File: config.mk
export PLATFORM = asap7
export DESIGN_NAME = dct_transpose_ctrl_flat
export DESIGN_NICKNAME = d
export VERILOG_FILES = /design/src/rtl/dct_transpose_if.sv /design/src/rtl/dct_transpose_ctrl.sv /design/src/flat_wrapper.sv
export SDC_FILE = /design/constraint.sdc
export NUM_CORES = 1
export LEC_CHECK = 0
export ABC_AREA = 1
export BUFFER_PORTS_ARGS = -buffer_cell BUFx2_ASAP7_75t_R
export CELL_PAD_IN_SITES_DETAIL_PLACEMENT = 2
export CELL_PAD_IN_SITES_GLOBAL_PLACEMENT = 2
export CORE_MARGIN = 1
export CORE_UTILIZATION = 23
export CORNER = TC
export CTS_CLUSTER_DIAMETER = 8
export DETAILED_ROUTE_END_ITERATION = 8
export PLACE_DENSITY = 0.95
export SLEW_MARGIN = 5
export SYNTH_ARGS = -nofsm -noshare
export SYNTH_HDL_FRONTEND = slang
export SYNTH_SLANG_ARGS = --single-unit
export TNS_END_PERCENT = 20
File: constraint.sdc
# times in ps, capacitances in fF
create_clock -name clk -period 450 [get_ports clk]
set_clock_uncertainty 15 [all_clocks]
set_input_delay 90 -clock clk [delete_from_list [all_inputs] [get_ports clk]]
set_output_delay 90 -clock clk [all_outputs]
set_load 1 [all_outputs]
File: src/rtl/dct_transpose_if.sv
// Handshake and RAM bus between the row-DCT stage, the transpose RAM and the column-DCT stage.
// The master side is the transpose controller; the slave side is its environment.
interface dct_transpose_if #(
   parameter int DATA_W = 24,
   parameter int ADDR_W = 6
) ();
   logic              in_valid;
   logic [DATA_W-1:0] in_data;
   logic              in_ready;
   logic [ADDR_W-1:0] ram_addr;
   logic              ram_we;
   logic [DATA_W-1:0] ram_din;
   logic [DATA_W-1:0] ram_dout;
   logic              out_valid;
   logic [DATA_W-1:0] out_data;
   logic              out_ready;
   logic              block_done;

   modport master (
      input  in_valid, in_data, ram_dout, out_ready,
      output in_ready, ram_addr, ram_we, ram_din, out_valid, out_data, block_done
   );

   modport slave (
      output in_valid, in_data, ram_dout, out_ready,
      input  in_ready, ram_addr, ram_we, ram_din, out_valid, out_data, block_done
   );
endinterface

File: src/rtl/dct_transpose_ctrl.sv
// Transpose-RAM sequencer: writes an 8x8 block row-major, reads it back column-major.
// Optional status outputs (frame_cnt, drop_err) are enabled by defining DCT_TC_STATUS_EN.
module dct_transpose_ctrl #(
   parameter int DATA_W = 24,
   parameter int LOG2N  = 3
) (
   input  logic                  clk,
   input  logic                  rst,
`ifdef DCT_TC_STATUS_EN
   output logic [15:0]           frame_cnt,
   output logic                  drop_err,
`endif
   dct_transpose_if.master       bus
);
   localparam int ADDR_W = 2 * LOG2N;
   localparam logic [ADDR_W-1:0] LAST_IDX = {ADDR_W{1'b1}};
   localparam logic [ADDR_W-1:0] ONE_IDX  = {{(ADDR_W-1){1'b0}}, 1'b1};

   typedef enum logic [1:0] {
      IDLE  = 2'd0,
      FILL  = 2'd1,
      PRIME = 2'd2,
      DRAIN = 2'd3
   } state_t;

   state_t            state_r, state_nx_s;
   logic [ADDR_W-1:0] wr_cnt_r;
   logic [ADDR_W-1:0] rd_cnt_r;
   logic              out_valid_r;
   logic              block_done_r;
   logic              in_ready_s;
   logic              ram_we_s;
   logic [ADDR_W-1:0] ram_addr_s;
   logic              accept_s;
   logic              hs_s;
   logic              last_hs_s;
   logic [ADDR_W-1:0] rd_sel_s;

   // Column-major index k maps to row k%N, col k/N: swap the two halves of k.
   function automatic logic [ADDR_W-1:0] transpose_addr(input logic [ADDR_W-1:0] k);
      return {k[LOG2N-1:0], k[ADDR_W-1:LOG2N]};
   endfunction

   // Next-state decode and combinational RAM/handshake controls.
   always_comb begin
      state_nx_s = state_r;
      in_ready_s = 1'b0;
      ram_we_s   = 1'b0;
      ram_addr_s = {ADDR_W{1'b0}};
      accept_s   = 1'b0;
      hs_s       = 1'b0;
      last_hs_s  = 1'b0;
      rd_sel_s   = rd_cnt_r;
      case (state_r)
         IDLE, FILL: begin
            in_ready_s = 1'b1;
            ram_we_s   = bus.in_valid;
            ram_addr_s = wr_cnt_r;
            accept_s   = bus.in_valid;
            if (bus.in_valid) begin
               if (wr_cnt_r == LAST_IDX) begin
                  state_nx_s = PRIME;
               end else begin
                  state_nx_s = FILL;
               end
            end else begin
               state_nx_s = state_r;
            end
         end
         PRIME: begin
            ram_addr_s = transpose_addr({ADDR_W{1'b0}});
            state_nx_s = DRAIN;
         end
         DRAIN: begin
            hs_s      = out_valid_r & bus.out_ready;
            last_hs_s = hs_s & (rd_cnt_r == LAST_IDX);
            // Fetch the next word in the handshake cycle so the stream has no bubbles.
            if (hs_s) begin
               rd_sel_s = rd_cnt_r + ONE_IDX;
            end else begin
               rd_sel_s = rd_cnt_r;
            end
            ram_addr_s = transpose_addr(rd_sel_s);
            if (last_hs_s) begin
               state_nx_s = IDLE;
            end else begin
               state_nx_s = DRAIN;
            end
         end
         default: begin
            state_nx_s = IDLE;
         end
      endcase
   end

   // State, counters and registered handshake outputs.
   always_ff @(posedge clk) begin
      if (rst) begin
         state_r      <= IDLE;
         wr_cnt_r     <= {ADDR_W{1'b0}};
         rd_cnt_r     <= {ADDR_W{1'b0}};
         out_valid_r  <= 1'b0;
         block_done_r <= 1'b0;
      end else begin
         state_r      <= state_nx_s;
         block_done_r <= last_hs_s;
         if (accept_s) begin
            wr_cnt_r <= wr_cnt_r + ONE_IDX;
         end
         if (hs_s) begin
            rd_cnt_r <= rd_cnt_r + ONE_IDX;
         end
         if (state_r == PRIME) begin
            out_valid_r <= 1'b1;
         end else if (last_hs_s) begin
            out_valid_r <= 1'b0;
         end
      end
   end

`ifdef DCT_TC_STATUS_EN
   logic [15:0] frame_cnt_r;
   logic        drop_err_r;

   // Block counter and sticky flag for upstream data offered while the block drains.
   always_ff @(posedge clk) begin
      if (rst) begin
         frame_cnt_r <= 16'd0;
         drop_err_r  <= 1'b0;
      end else begin
         if (block_done_r) begin
            frame_cnt_r <= frame_cnt_r + 16'd1;
         end
         if (bus.in_valid && ((state_r == PRIME) || (state_r == DRAIN))) begin
            drop_err_r <= 1'b1;
         end
      end
   end

   assign frame_cnt = frame_cnt_r;
   assign drop_err  = drop_err_r;
`endif

   assign bus.in_ready   = in_ready_s;
   assign bus.ram_we     = ram_we_s;
   assign bus.ram_addr   = ram_addr_s;
   assign bus.ram_din    = bus.in_data;
   assign bus.out_valid  = out_valid_r;
   assign bus.out_data   = bus.ram_dout;
   assign bus.block_done = block_done_r;
endmodule

File: src/flat_wrapper.sv
// flat-port wrapper written by rule: the top's interface ports become plain ports
module dct_transpose_ctrl_flat 
#(
   parameter int DATA_W = 24,
   parameter int LOG2N  = 3
)
  (clk, rst, bus_in_valid, bus_in_data, bus_ram_dout, bus_out_ready, bus_in_ready, bus_ram_addr, bus_ram_we, bus_ram_din, bus_out_valid, bus_out_data, bus_block_done);
  dct_transpose_if #(.DATA_W(DATA_W), .ADDR_W((6))) bus_i ();
  input  logic clk;
  input  logic rst;
  input wire logic [$bits(bus_i.in_valid)-1:0] bus_in_valid;
  input wire logic [$bits(bus_i.in_data)-1:0] bus_in_data;
  input wire logic [$bits(bus_i.ram_dout)-1:0] bus_ram_dout;
  input wire logic [$bits(bus_i.out_ready)-1:0] bus_out_ready;
  output wire logic [$bits(bus_i.in_ready)-1:0] bus_in_ready;
  output wire logic [$bits(bus_i.ram_addr)-1:0] bus_ram_addr;
  output wire logic [$bits(bus_i.ram_we)-1:0] bus_ram_we;
  output wire logic [$bits(bus_i.ram_din)-1:0] bus_ram_din;
  output wire logic [$bits(bus_i.out_valid)-1:0] bus_out_valid;
  output wire logic [$bits(bus_i.out_data)-1:0] bus_out_data;
  output wire logic [$bits(bus_i.block_done)-1:0] bus_block_done;
  assign bus_i.in_valid = bus_in_valid;
  assign bus_i.in_data = bus_in_data;
  assign bus_i.ram_dout = bus_ram_dout;
  assign bus_i.out_ready = bus_out_ready;
  assign bus_in_ready = bus_i.in_ready;
  assign bus_ram_addr = bus_i.ram_addr;
  assign bus_ram_we = bus_i.ram_we;
  assign bus_ram_din = bus_i.ram_din;
  assign bus_out_valid = bus_i.out_valid;
  assign bus_out_data = bus_i.out_data;
  assign bus_block_done = bus_i.block_done;
  dct_transpose_ctrl #(.DATA_W(DATA_W), .LOG2N(LOG2N)) u_core (.clk(clk), .rst(rst), .bus(bus_i));
endmodule
File: asap7_excerpts/config.mk
# Some lines of asap7/config.mk
# The design's config.mk overrides what is set with ?=.
export DONT_USE_CELLS          = *x1p*_ASAP7* *xp*_ASAP7*
export DONT_USE_CELLS          += SDF* ICG*
export PLACE_DENSITY ?= 0.60
export MIN_ROUTING_LAYER       ?= M2
export MIN_CLK_ROUTING_LAYER   ?= M4
export MAX_ROUTING_LAYER       ?= M7
File: asap7_excerpts/tech.lef
# Some lines of asap7/lef/asap7_tech_1x_201209.lef
LAYER M1
  TYPE ROUTING ;
  DIRECTION VERTICAL ;
  PITCH 0.036 ;
  WIDTH 0.018 ;
END M1
LAYER M2
  TYPE ROUTING ;
  DIRECTION HORIZONTAL ;
  WIDTH 0.018 ;
  PITCH 0.045 0.036 ;
END M2
LAYER M3
  TYPE ROUTING ;
  DIRECTION VERTICAL ;
  PITCH 0.036 ;
  WIDTH 0.018 ;
END M3
LAYER M4
  TYPE ROUTING ;
  DIRECTION HORIZONTAL ;
  PITCH 0.048 ;
  WIDTH 0.024 ;
END M4
LAYER M5
  TYPE ROUTING ;
  DIRECTION VERTICAL ;
  PITCH 0.048 ;
  WIDTH 0.024 ;
END M5
LAYER M6
  TYPE ROUTING ;
  DIRECTION HORIZONTAL ;
  PITCH 0.064 ;
  WIDTH 0.032 ;
END M6
LAYER M7
  TYPE ROUTING ;
  DIRECTION VERTICAL ;
  PITCH 0.064 ;
  WIDTH 0.032 ;
  TYPE ROUTING ;
  DIRECTION VERTICAL ;
END M7
# Some lines of asap7/lef/asap7sc7p5t_28_R_1x_220121a.lef
SITE asap7sc7p5t
  CLASS CORE ;
  SIZE 0.054 BY 0.270 ;
END asap7sc7p5t
File: asap7_excerpts/setRC.tcl
# Some lines of asap7/setRC.tcl
# kohm/um and fF/um, for estimates until the routed wires are extracted.
set_layer_rc -layer M2 -resistance 4.62311E-02 -capacitance 1.84542E-01
set_layer_rc -layer M3 -resistance 3.63251E-02 -capacitance 1.53955E-01
set_layer_rc -layer M4 -resistance 2.03083E-02 -capacitance 1.89434E-01
set_layer_rc -layer M5 -resistance 1.93005E-02 -capacitance 1.71593E-01
set_layer_rc -layer M6 -resistance 1.18619E-02 -capacitance 1.76146E-01
set_layer_rc -layer M7 -resistance 1.25311E-02 -capacitance 1.47030E-01
set_wire_rc -signal -resistance 3.23151E-02 -capacitance 1.73323E-01
set_wire_rc -clock -resistance 5.13971E-02 -capacitance 1.44549E-01
File: asap7_excerpts/cells.lib
/* Excerpt of the cell library that the flow read, with its values unchanged. It holds, for a
   selection of cell families, the type with the most instances after synthesis of the first run.
   Some cells of the worst setup path after layout of the first run are included. Some of that
   path's arcs have their delay table, with only the index points near the path's slews and loads.
   Units and nominal conditions, the same in each file, are given once. Other cells, attributes and
   tables are omitted. */
/* asap7/lib/NLDM/asap7sc7p5t_INVBUF_RVT_TT_nldm_220122.lib.gz */
library (asap7sc7p5t_INVBUF_RVT_TT_nldm_211120) {
  delay_model : table_lookup;
  capacitive_load_unit (1,ff);
  leakage_power_unit : "1pW";
  time_unit : "1ps";
  voltage_unit : "1V";
  nom_temperature : 25;
  nom_voltage : 0.7;
  operating_conditions (PVT_0P7V_25C) {
    process : 1;
    temperature : 25;
    voltage : 0.7;
  }
  lu_table_template (delay_template_7x7_x1) {
    variable_1 : input_net_transition;
    variable_2 : total_output_net_capacitance;
  }
  cell (BUFx2_ASAP7_75t_R) {
    area : 0.0729;
    leakage_power () {
      value : 136.426;
    }
    pin (Y) {
      direction : output;
      function : "A";
      timing () {
        related_pin : "A";
        timing_sense : positive_unate;
        timing_type : combinational;
        cell_fall (delay_template_7x7_x1) {
          index_1 ("10, 20");
          index_2 ("1.44, 2.88");
          values ( \
            "20.1543, 23.2247", \
            "23.8343, 26.8191" \
          );
        }
      }
    }
    pin (A) {
      direction : input;
      capacitance : 0.534279;
      rise_capacitance : 0.534279;
      fall_capacitance : 0.53423;
    }
  }
  cell (INVx1_ASAP7_75t_R) {
    area : 0.04374;
    leakage_power () {
      value : 51.1588;
    }
    pin (Y) {
      direction : output;
      function : "!A";
    }
    pin (A) {
      direction : input;
      capacitance : 0.619928;
      rise_capacitance : 0.619928;
      fall_capacitance : 0.619647;
    }
  }
}
/* asap7/lib/NLDM/asap7sc7p5t_OA_RVT_TT_nldm_211120.lib.gz */
library (asap7sc7p5t_OA_RVT_TT_nldm_211120) {
  lu_table_template (delay_template_7x7_x1) {
    variable_1 : input_net_transition;
    variable_2 : total_output_net_capacitance;
  }
  cell (OAI21x1_ASAP7_75t_R) {
    area : 0.11664;
    pin (Y) {
      direction : output;
      function : "(!A1 * !A2) + (!B)";
      timing () {
        related_pin : "A2";
        timing_sense : negative_unate;
        timing_type : combinational;
        cell_rise (delay_template_7x7_x1) {
          index_1 ("5, 10, 20");
          index_2 ("0.72, 1.44, 2.88");
          values ( \
            "10.3322, 13.1683, 18.7966", \
            "11.6909, 14.5349, 20.1832", \
            "14.1583, 17.2087, 22.8561" \
          );
        }
      }
    }
    pin (A1) {
      direction : input;
      capacitance : 1.1124;
      rise_capacitance : 1.1124;
      fall_capacitance : 1.09705;
    }
    pin (A2) {
      direction : input;
      capacitance : 0.952497;
      rise_capacitance : 0.952497;
      fall_capacitance : 0.952422;
    }
    pin (B) {
      direction : input;
      capacitance : 1.25069;
      rise_capacitance : 1.24855;
      fall_capacitance : 1.25069;
    }
  }
}
/* asap7/lib/NLDM/asap7sc7p5t_SEQ_RVT_TT_nldm_220123.lib */
library (asap7sc7p5t_SEQ_RVT_TT_nldm_220123) {
  lu_table_template (delay_template_7x7) {
    variable_1 : input_net_transition;
    variable_2 : total_output_net_capacitance;
  }
  cell (DFFHQNx1_ASAP7_75t_R) {
    area : 0.2916;
    pin (QN) {
      direction : output;
      function : "IQN";
      timing () {
        related_pin : "CLK";
        timing_sense : non_unate;
        timing_type : rising_edge;
        cell_rise (delay_template_7x7) {
          index_1 ("10, 20, 40");
          index_2 ("2.88, 5.76");
          values ( \
            "61.4278, 74.7336", \
            "64.6866, 77.9935", \
            "70.0953, 83.3979" \
          );
        }
      }
    }
    pin (CLK) {
      direction : input;
      capacitance : 0.474736;
      rise_capacitance : 0.474467;
      fall_capacitance : 0.474736;
    }
    pin (D) {
      direction : input;
      capacitance : 0.558822;
      rise_capacitance : 0.558822;
      fall_capacitance : 0.555706;
    }
    ff (IQN,IQNN) {
      clocked_on : "CLK";
      next_state : "!D";
    }
  }
}
/* asap7/lib/NLDM/asap7sc7p5t_SIMPLE_RVT_TT_nldm_211120.lib.gz */
library (asap7sc7p5t_SIMPLE_RVT_TT_nldm_211120) {
  lu_table_template (delay_template_7x7_x1) {
    variable_1 : input_net_transition;
    variable_2 : total_output_net_capacitance;
  }
  cell (NAND2x1_ASAP7_75t_R) {
    area : 0.08748;
    leakage_power () {
      value : 91.2355;
    }
    pin (Y) {
      direction : output;
      function : "(!A) + (!B)";
      timing () {
        related_pin : "A";
        timing_sense : negative_unate;
        timing_type : combinational;
        cell_fall (delay_template_7x7_x1) {
          index_1 ("20, 40");
          index_2 ("0.72, 1.44");
          values ( \
            "10.6367, 13.1409", \
            "13.2224, 16.3091" \
          );
        }
      }
    }
    pin (A) {
      direction : input;
      capacitance : 0.990183;
      rise_capacitance : 0.990183;
      fall_capacitance : 0.953971;
    }
    pin (B) {
      direction : input;
      capacitance : 0.990331;
      rise_capacitance : 0.988843;
      fall_capacitance : 0.990331;
    }
  }
  cell (NOR2x1_ASAP7_75t_R) {
    area : 0.08748;
    pin (Y) {
      direction : output;
      function : "(!A * !B)";
      timing () {
        related_pin : "A";
        timing_sense : negative_unate;
        timing_type : combinational;
        cell_fall (delay_template_7x7_x1) {
          index_1 ("40, 80");
          index_2 ("2.88, 5.76, 11.52");
          values ( \
            "28.065, 37.7846, 56.781", \
            "37.7984, 50.833, 71.2877" \
          );
        }
      }
    }
    pin (A) {
      direction : input;
      capacitance : 1.00136;
      rise_capacitance : 0.963743;
      fall_capacitance : 1.00136;
    }
    pin (B) {
      direction : input;
      capacitance : 1.01718;
      rise_capacitance : 1.01718;
      fall_capacitance : 1.01471;
    }
  }
}
# The excerpt's cells in the synthesized netlist of the first run
# synth_cells_by_type
lib_cell	n	area_um2
BUFx2	48	3.499
NAND2x1	26	2.274
INVx1	22	0.962
DFFHQNx1	16	4.666
NOR2x1	11	0.962
OAI21x1	7	0.816
other types (17)	43	5.030
all cells	173	18.210

# Slew, load and delay along the final worst setup path of the first run
# Loads are pin plus wire capacitance. Wire resistance can move a delay away from a plain table lookup.
# layout_launch
path_kind	register -> output
launch_clk_at_ps	44.7
# layout_path_arcs
lib_cell	arc	edge_in_out	input_wire_delay_ps	input_slew_ps	output_load_fF	cell_delay_ps	t_out_ps
DFFHQNx1	CLK -> QN	rise -> rise	0.0	30.0	3.36	69.6	114.3
NOR2x1	A -> Y	rise -> fall	0.1	41.8	5.48	37.1	151.5
NAND2x1	A -> Y	fall -> rise	0.6	48.0	3.64	37.6	189.7
NOR2x1	B -> Y	rise -> fall	0.2	45.5	1.07	18.1	208.0
OAI21x1	A2 -> Y	fall -> rise	0.1	19.4	2.54	21.3	229.4
NAND2x1	A -> Y	rise -> fall	0.3	31.3	0.57	11.5	241.2
BUFx2	A -> Y	fall -> fall	0.0	11.4	1.42	20.6	261.8
# layout_path_end
arrival_time_ps	262.0
required_time_ps	345.0
setup_slack_ps	83.0

==> out/qor.csv, run 1 <==
metric,value,unit
setup slack after placement,94.0,ps
number of design rule violations left after detail routing,0,
minimum clock period,367,ps
post-synthesis area per instance,0.105,sq um
number of failing setup endpoints in the final timing report,0,
final RePlAce weighted congestion,0.483,
share of Yosys cell area claimed by the top area cell type,25.6,%
cell taking the most area after synthesis,DFFHQNx1_ASAP7_75t_R,
clock latency at the later pin of the worst-skew pair,45,ps
Fin Setup TNS,0,ps
biggest fanout along the worst timing path,6,
Final Total Pwr,0.0749,mW
width of the die,10.9,um
number of violations reported at the end of detailed-routing iteration 0,12,
Max Buffers Root-to-Sink,2,
portion of the clock cycle consumed by the worst path in the final layout,81.6,%
remaining antenna violation count,0,
HPWL Detailed,271,um
transition time of the tightest slew-check pin,78.8,ps
number of ports placed on the die boundary,110,
wire length on M4,22,um
data arrival time at the worst-slack endpoint,262,ps
synth unique cells,23,
number of max-capacitance violations reported,0,
average routed wire per standard cell,1.53,um
share of final-layout standard cells stronger than drive strength 1,22.7,%
Critical Setup Path Class,flip-flop to output port,
area of the mapped netlist,18.2,sq um
part of the Yosys area used for sequential elements,25.6,%
Critical Path Sink Type,output port,
worst hold slack after final layout,45.2,ps
Pwr Density,4240,nW/um^2
number of CTS-inserted buffers,3,
number of clock sinks seen by CTS,16,
data required time at the worst endpoint,345,ps
P_leak,14.7,nW
largest cells by area after synthesis,"DFFHQNx1_ASAP7_75t_R 26%, BUFx2_ASAP7_75t_R 19%, NAND2x1_ASAP7_75t_R 12%",
Synth Warn #,1,
M2 routed wirelength after detailed routing,118,um
via count of the routed design,1106,
count of hold-fix buffers inserted at cts,0,
# rows,32,
worst ir drop on vdd,677,uV
overflow left after global routing,0,
number of slew-limit violations in the final report,0,
initial core utilization,23.8,%
CP max stage cell,DFFHQNx1_ASAP7_75t_R,
count of input and output buffers,13,
Post-Synthesis Net Count,225,
type of the worst min-delay path,flip-flop to flip-flop,
final-report hold violation count,0,
vias in the first global route,1122,
setup repair after global routing missed its margin,no,
cell count after synthesis,173,
maximum frequency from static timing analysis,2720,MHz
GRT Overall Usage,3.40,%
status,"finished, final reports clean",
count of cells resized by post-cts repair,0,
routed wire length on M3,156,um
overall die area,119,sq um
depth of the CTS H-tree,1,
count of state elements after synthesis,16,
root buffer cell,BUFx2_ASAP7_75t_R,
ant diodes,0,
TritonCTS clock tree,done,
"Setup Fix Bufs, Post-CTS",0,
floorplan die height,10.9,um
peak per-stage delay on the critical path,70,ps
min setup slack post-route,83.0,ps
"Area growth, synth to finish",-3.04,%
global-route wire length before repair,524,um
core box area,76.5,sq um
routed vias/inst,5.40,
headroom to the max-slew limit,75.4,%
cells along the critical path,NOR2x1 -> NAND2x1 -> NOR2x1 -> OAI21x1 -> NAND2x1 -> BUFx2,
core occupancy in the finished layout,23.1,%
First-pass DRT Iterations,2,
Clock Pin Slew Worst Setup and Hold Paths,30,ps
top routing layer in use,M6,
critical path launch point type,flip-flop,
maximum number of pins on one net before global-route repair,12,
routed wire length,314,um
Final Net Count,194,
-- cell families (layout without fill, tap and decap cells) --
family / count (synthesis) / in the layout / synth area share, %
AO/OA/AOI/OAI: 29 / 29 / 19.1
buffers and inverters: 73 / 41 / 26.6
flip-flops: 16 / 16 / 25.6
XOR/XNOR: 1 / 1 / 0.881
AND/OR/NAND/NOR: 54 / 54 / 27.8
-- final cells by class --
cell class	instances	area [sq um]
inverters	22	0.962
well taps	64	1.87
flip-flops and latches	16	4.67
repair buffers	15	1.12
multi-input cells	84	8.70
fillers	387	58.9
clock buffers	4	0.335
-- registers in the layout, summed over array words and instances (netlist names) --
signal and cells:
u_core.wr_cnt_r 6, u_core.bus.block_done 1, u_core.rd_cnt_r 6, u_core.bus.out_valid 1, u_core.state_r 2
-- cells in the final DEF, fill, tap and decap left out --
cell type	count
AND2x2_ASAP7_75t_R	7
NAND3x1_ASAP7_75t_R	1
AOI22x1_ASAP7_75t_R	6
XOR2x2_ASAP7_75t_R	1
OA211x2_ASAP7_75t_R	1
NOR3x1_ASAP7_75t_R	1
OR3x1_ASAP7_75t_R	2
BUFx3_ASAP7_75t_R	2
NAND2x2_ASAP7_75t_R	1
NAND2x1_ASAP7_75t_R	26
NOR2x1_ASAP7_75t_R	11
INVx1_ASAP7_75t_R	22
AND4x1_ASAP7_75t_R	1
NOR2x2_ASAP7_75t_R	1
BUFx4f_ASAP7_75t_R	1
OA21x2_ASAP7_75t_R	1
AND3x1_ASAP7_75t_R	2
AOI21x1_ASAP7_75t_R	12
AND2x4_ASAP7_75t_R	1
OAI21x1_ASAP7_75t_R	7
DFFHQNx1_ASAP7_75t_R	16
BUFx2_ASAP7_75t_R	16
AO21x1_ASAP7_75t_R	2
-- where the power goes --
part           switching [mW]  total (mW)  internal [mW]
Clock                  0.0144      0.0254         0.0109
Combinational         0.00374     0.00643        0.00268
Sequential           0.000627      0.0431         0.0425
-- worst paths after layout --
check	start	endpoint	slack [ps]	cells after the start
setup / recovery	u_core.rd_cnt_r[0]	bus_ram_addr[1]	83	6
hold / removal	u_core.wr_cnt_r[4]	u_core.wr_cnt_r[4]	45	1
setup reg to reg	u_core.state_r[1]	u_core.wr_cnt_r[4]	189	7
hold reg to reg	u_core.wr_cnt_r[4]	u_core.wr_cnt_r[4]	45	1
-- cells in the mapped netlist (all sizes together) --
master	n
OA21	1
AOI21	12
AND2	8
AO21	2
INV	22
OR3	2
NOR2	12
OAI21	7
OA211	1
AND3	2
NAND3	1
AOI22	6
BUF	51
DFFHQN	16
AND4	1
NAND2	27
NOR3	1
XOR2	1
-- metrics by stage --
stage | instances | instance area (sq um)
4_1_cts | 205 | 17.7
3_3_place_gp | 201 | 17.3
3_5_place_dp | 201 | 17.3
5_1_grt | 205 | 17.7
2_1_floorplan | 173 | 18.2
6_report | 205 | 17.7
-- worst max-delay path: cells and delay by family, from the launching register on --
kind | cells | cell delay (ps)
compound gates | 1 | 21
buf+inv | 1 | 21
flops | 1 | 70
simple gates | 4 | 104
-- per-layer routing --
layer | GRT usage (%) | vias up
M1 | - | 425
M2 | 6.28 | 546
M3 | 7.32 | 26
M4 | 1.44 | 95
M5 | 1.11 | 14
M6 | 0.430 | 0
M7 | 0 | -
Power figures use the tool's default switching activity.
==> run 2: changes to the inputs <==
- CORE_UTILIZATION: 23 -> 21
- PLACE_DENSITY: 0.95 -> 0.92
- clock period: 450 -> 340 ps (I/O delays scaled with it)
==> out/qor.csv, run 2 (synthesis gave the netlist of run 1 again) <==
metric,value,unit
First-pass DRT Iterations,3,
number of ports placed on the die boundary,110,
status,"finished, final reports clean",
Final Net Count,203,
placed cell area,17.5,sq um
core box area,84.8,sq um
average routed wire per standard cell,1.57,um
data arrival time at the worst-slack endpoint,248,ps
overflow left after global routing,0,
cells along the critical path,NOR2x2 -> NAND2x2 -> BUFx6f -> OR3x1 -> NAND2x1 -> BUFx2,
"Area growth, synth to finish",2.96,%
remaining antenna violation count,0,
Fin Setup TNS,0,ps
family with the most delay on the worst path,simple AND/OR/NAND/NOR gates,
Critical Setup Path Class,flip-flop to output port,
ant diodes,0,
final-report hold violation count,0,
critical path launch point type,flip-flop,
number of violations reported at the end of detailed-routing iteration 0,24,
routed vias/inst,5.11,
Max Buffers Root-to-Sink,2,
CP max stage cell,DFFHQNx1_ASAP7_75t_R,
minimum clock period,331,ps
number of failing setup endpoints in the final timing report,0,
global-route wire length before repair,510,um
final instance area,18.7,sq um
headroom to the max-slew limit,76.6,%
# rows,34,
portion of the clock cycle consumed by the worst path in the final layout,97.3,%
Top Registers,"u_core.rd_cnt_r x6, u_core.wr_cnt_r x6, u_core.state_r x2",
number of CTS-inserted buffers,3,
depth of the CTS H-tree,1,
worst hold slack after final layout,33.7,ps
worst ir drop on vdd,1500,uV
number of slew-limit violations in the final report,0,
clock latency at the later pin of the worst-skew pair,47,ps
area occupied by multi-input gates,8.82,sq um
type of the worst min-delay path,input port to flip-flop,
core occupancy in the finished layout,22.1,%
routed wire length,342,um
P_leak,17.0,nW
"most common cell after layout, fill and taps aside",NAND2x1_ASAP7_75t_R,
Clock Pin Slew Worst Setup and Hold Paths,33,ps
HPWL Detailed,261,um
width of the die,11.3,um
most used cells in the layout excluding fill and tap cells,"25 x NAND2x1_ASAP7_75t_R, 21 x INVx1_ASAP7_75t_R, 16 x BUFx2_ASAP7_75t_R, 16 x DFFHQNx1_ASAP7_75t_R, 12 x AOI21x1_ASAP7_75t_R",
maximum frequency from static timing analysis,3020,MHz
Critical Path Sink Type,output port,
initial core utilization,21.5,%
TritonCTS clock tree,done,
via count of the routed design,1114,
count of input and output buffers,13,
sum of buffers and inverters on the critical path,2,
area taken by flip-flops and latches,4.67,sq um
number of design rule violations left after detail routing,0,
root buffer cell,BUFx2_ASAP7_75t_R,
Pwr Density,5330,nW/um^2
maximum number of pins on one net before global-route repair,12,
number of filler instances in the final layout,438,
number of max-capacitance violations reported,0,
transition time of the tightest slew-check pin,74.8,ps
data required time at the worst endpoint,257,ps
vias in the first global route,1098,
final RePlAce weighted congestion,0.504,
overall die area,128,sq um
number of clock sinks seen by CTS,16,
share of final-layout standard cells stronger than drive strength 1,29.3,%
peak per-stage delay on the critical path,70,ps
floorplan die height,11.3,um
biggest fanout along the worst timing path,7,
GRT Overall Usage,3.25,%
register-to-register setup slack,84,ps
==> run 2: path summary, 6_finish.rpt <==
kind,startpoint,endpoint,cells past startpoint
setup / recovery,u_core.state_r[0],bus_ram_addr[4],6
hold / removal,rst,u_core.rd_cnt_r[4],2
setup reg to reg,u_core.state_r[1],u_core.wr_cnt_r[4],7
hold reg to reg,u_core.wr_cnt_r[4],u_core.wr_cnt_r[4],1
==> run 2: cell type report <==
| type | instances | area share, % |
|---|---|---|
| multi-input combinational | 84 | 47.0 |
| sequential | 16 | 24.9 |
| tap | 68 | 10.6 |
| timing repair buffer | 24 | 10.5 |
| inverter | 22 | 5.21 |
| clock buffer | 4 | 1.79 |
==> run 2: layer usage <==
metal	global-route usage, %	vias to the layer above	wire length, um
M7	0	-	0
M6	0.460	0	1
M5	1.93	18	25
M4	1.61	71	25
M3	5.71	43	159
M2	6.61	539	130
M1	-	443	-
==> run 2: where the power goes <==
part / leakage [nW] / total (mW) / internal (mW) / switching (mW)
sequential: 3.52 / 0.0570 / 0.0562 / 0.000820
clock: 0.341 / 0.0344 / 0.0145 / 0.0199
combinational: 13.1 / 0.00851 / 0.00355 / 0.00495
total: 17.0 / 0.0999 / 0.0742 / 0.0257
==> run 2: metrics by stage <==
step	power [mW]	worst slack, ps	instances
6_report	0.0999	9.35	218
5_1_grt	0.103	-1.87	218
4_1_cts	0.100	2.12	209
3_5_place_dp	0.0681	25.6	205
3_3_place_gp	0.0680	29.8	205
2_1_floorplan	0.0765	65.0	173
==> run 2: what timing repair did <==
item | CTS | global route
hold buffers | 0 | 0
setup buffers | 0 | 9
cloned | 0 | 0
resized for setup | 2 | 1
pin swaps | 0 | 2
setup endpoints to repair | 3 | 3
==> run 3: changes to the inputs <==
==> constraint.sdc (replaced) <==
# times in ps, capacitances in fF
create_clock -name clk -period 340 [get_ports clk]
set_clock_uncertainty 15 [all_clocks]
set_input_delay 34 -clock clk [delete_from_list [all_inputs] [get_ports clk]]
set_output_delay 34 -clock clk [all_outputs]
set_load 1 [all_outputs]
==> out/qor.csv, run 3 (synthesis gave the netlist of run 1 again) <==
metric,value,unit
status,"finished, final reports clean",
"number of placed instances, taps included",204,
biggest fanout along the worst timing path,11,
number of CTS-inserted buffers,3,
root buffer cell,BUFx2_ASAP7_75t_R,
via count of the routed design,1086,
part of the power in registers,57.5,%
headroom to the max-slew limit,77.0,%
ant diodes,0,
core box area,84.8,sq um
Clock Pin Slew Worst Setup and Hold Paths,30,ps
M3 Use GR,6.15,%
overflow left after global routing,0,
number of violations reported at the end of detailed-routing iteration 0,17,
number of filler instances in the final layout,447,
Pwr Density,5600,nW/um^2
CP max stage cell,DFFHQNx1_ASAP7_75t_R,
final instance area,17.7,sq um
Critical Setup Path Class,flip-flop to output port,
Final Net Count,193,
family with the most delay on the worst path,simple AND/OR/NAND/NOR gates,
routed vias/inst,5.22,
"most common cell after layout, fill and taps aside",NAND2x1_ASAP7_75t_R,
data arrival time at the worst-slack endpoint,262,ps
count of input and output buffers,13,
worst hold slack after final layout,1.09,ps
maximum frequency from static timing analysis,3210,MHz
Sw Share,25.1,%
maximum number of pins on one net before global-route repair,12,
setup slack after placement,66.1,ps
number of ports placed on the die boundary,110,
core occupancy in the finished layout,20.9,%
number of clock sinks seen by CTS,16,
cells along the critical path,NOR2x2 -> NAND2x2 -> INVx2 -> NAND3x1 -> NAND2x1 -> BUFx2,
cell internal power dissipation,0.0742,mW
peak per-stage delay on the critical path,70,ps
average routed wire per standard cell,1.55,um
data required time at the worst endpoint,291,ps
remaining antenna violation count,0,
placed cell area,17.4,sq um
number of failing setup endpoints in the final timing report,0,
setup repair after global routing missed its margin,no,
sum of buffers and inverters on the critical path,2,
M2 demand-to-capacity share in global routing,6.39,%
First-pass DRT Iterations,2,
"Setup Fix Bufs, Post-CTS",0,
most used cells in the layout excluding fill and tap cells,"26 x NAND2x1_ASAP7_75t_R, 21 x INVx1_ASAP7_75t_R, 16 x BUFx2_ASAP7_75t_R, 16 x DFFHQNx1_ASAP7_75t_R, 12 x AOI21x1_ASAP7_75t_R",
overall die area,128,sq um
Critical Path Sink Type,output port,
minimum clock period,311,ps
critical path launch point type,flip-flop,
combinational group share of total power,8.5,%
number of slew-limit violations in the final report,0,
depth of the CTS H-tree,1,
"Area growth, synth to finish",-2.80,%
count of hold-fix buffers inserted at cts,0,
portion of the clock cycle consumed by the worst path in the final layout,91.5,%
worst ir drop on vdd,1110,uV
GR peak layer,M2,
transition time of the tightest slew-check pin,73.7,ps
final-report hold violation count,0,
clock latency at the later pin of the worst-skew pair,46,ps
Max Buffers Root-to-Sink,2,
Fin Setup TNS,0,ps
share of final-layout standard cells stronger than drive strength 1,22.9,%
number of design rule violations left after detail routing,0,
non-filler instance count after layout,208,
TritonCTS clock tree,done,
global-route wire length before repair,515,um
type of the worst min-delay path,input port to flip-flop,
P_leak,14.6,nW
Clock power frac,34.0,%
number of max-capacitance violations reported,0,
width of the die,11.3,um
GRT Overall Usage,3.26,%
floorplan die height,11.3,um
routed wire length,322,um
initial core utilization,21.5,%
vias in the first global route,1117,
final RePlAce weighted congestion,0.520,
min setup slack post-route,28.9,ps
switching pwr,0.0249,mW
count of cells resized by post-cts repair,0,
# rows,34,
routing usage on M4,1.73,%
Top Registers,"u_core.rd_cnt_r x6, u_core.wr_cnt_r x6, u_core.state_r x2",
HPWL Detailed,262,um
Final Total Pwr,0.0991,mW
[run 3: cell types whose count changed in the layout (fill, tap and decap cells not counted), sizes merged]
cell	previous run	this run
BUF	28	18
[run 3: per-layer routing]
layer / wire (um) / vias up
M5: 22 / 18
M4: 28 / 74
M6: 1 / 0
M7: 0 / -
M3: 140 / 40
M2: 128 / 531
M1: - / 423
[run 3: area by class of cell]
class | count | area, sq um | area share (%)
tap | 68 | 1.98 | 11.2
multi-input combinational | 84 | 8.70 | 49.2
clock buffer | 4 | 0.335 | 1.89
inverter | 22 | 0.977 | 5.52
sequential | 16 | 4.67 | 26.4
timing repair buffer | 14 | 1.04 | 5.85
[run 3: power groups by stage]
stage / clock network [mW] / registers [mW] / logic [mW]
after floorplan: 0 / 0.0594 / 0.0172
after global placement: 0 / 0.0594 / 0.00854
after detailed placement: 0 / 0.0595 / 0.00861
after CTS: 0.0344 / 0.0570 / 0.00863
after global routing: 0.0364 / 0.0570 / 0.00907
final: 0.0337 / 0.0570 / 0.00843
[run 3: path summary, 6_finish.rpt]
kind,start,to,slack [ps],depth (start not counted)
worst max-delay path,u_core.state_r[0],bus_ram_addr[0],29,6
worst max register to register,u_core.state_r[1],u_core.wr_cnt_r[4],85,7
worst min register to register,u_core.wr_cnt_r[4],u_core.wr_cnt_r[4],45,1
worst min-delay path,rst,u_core.rd_cnt_r[1],1,2
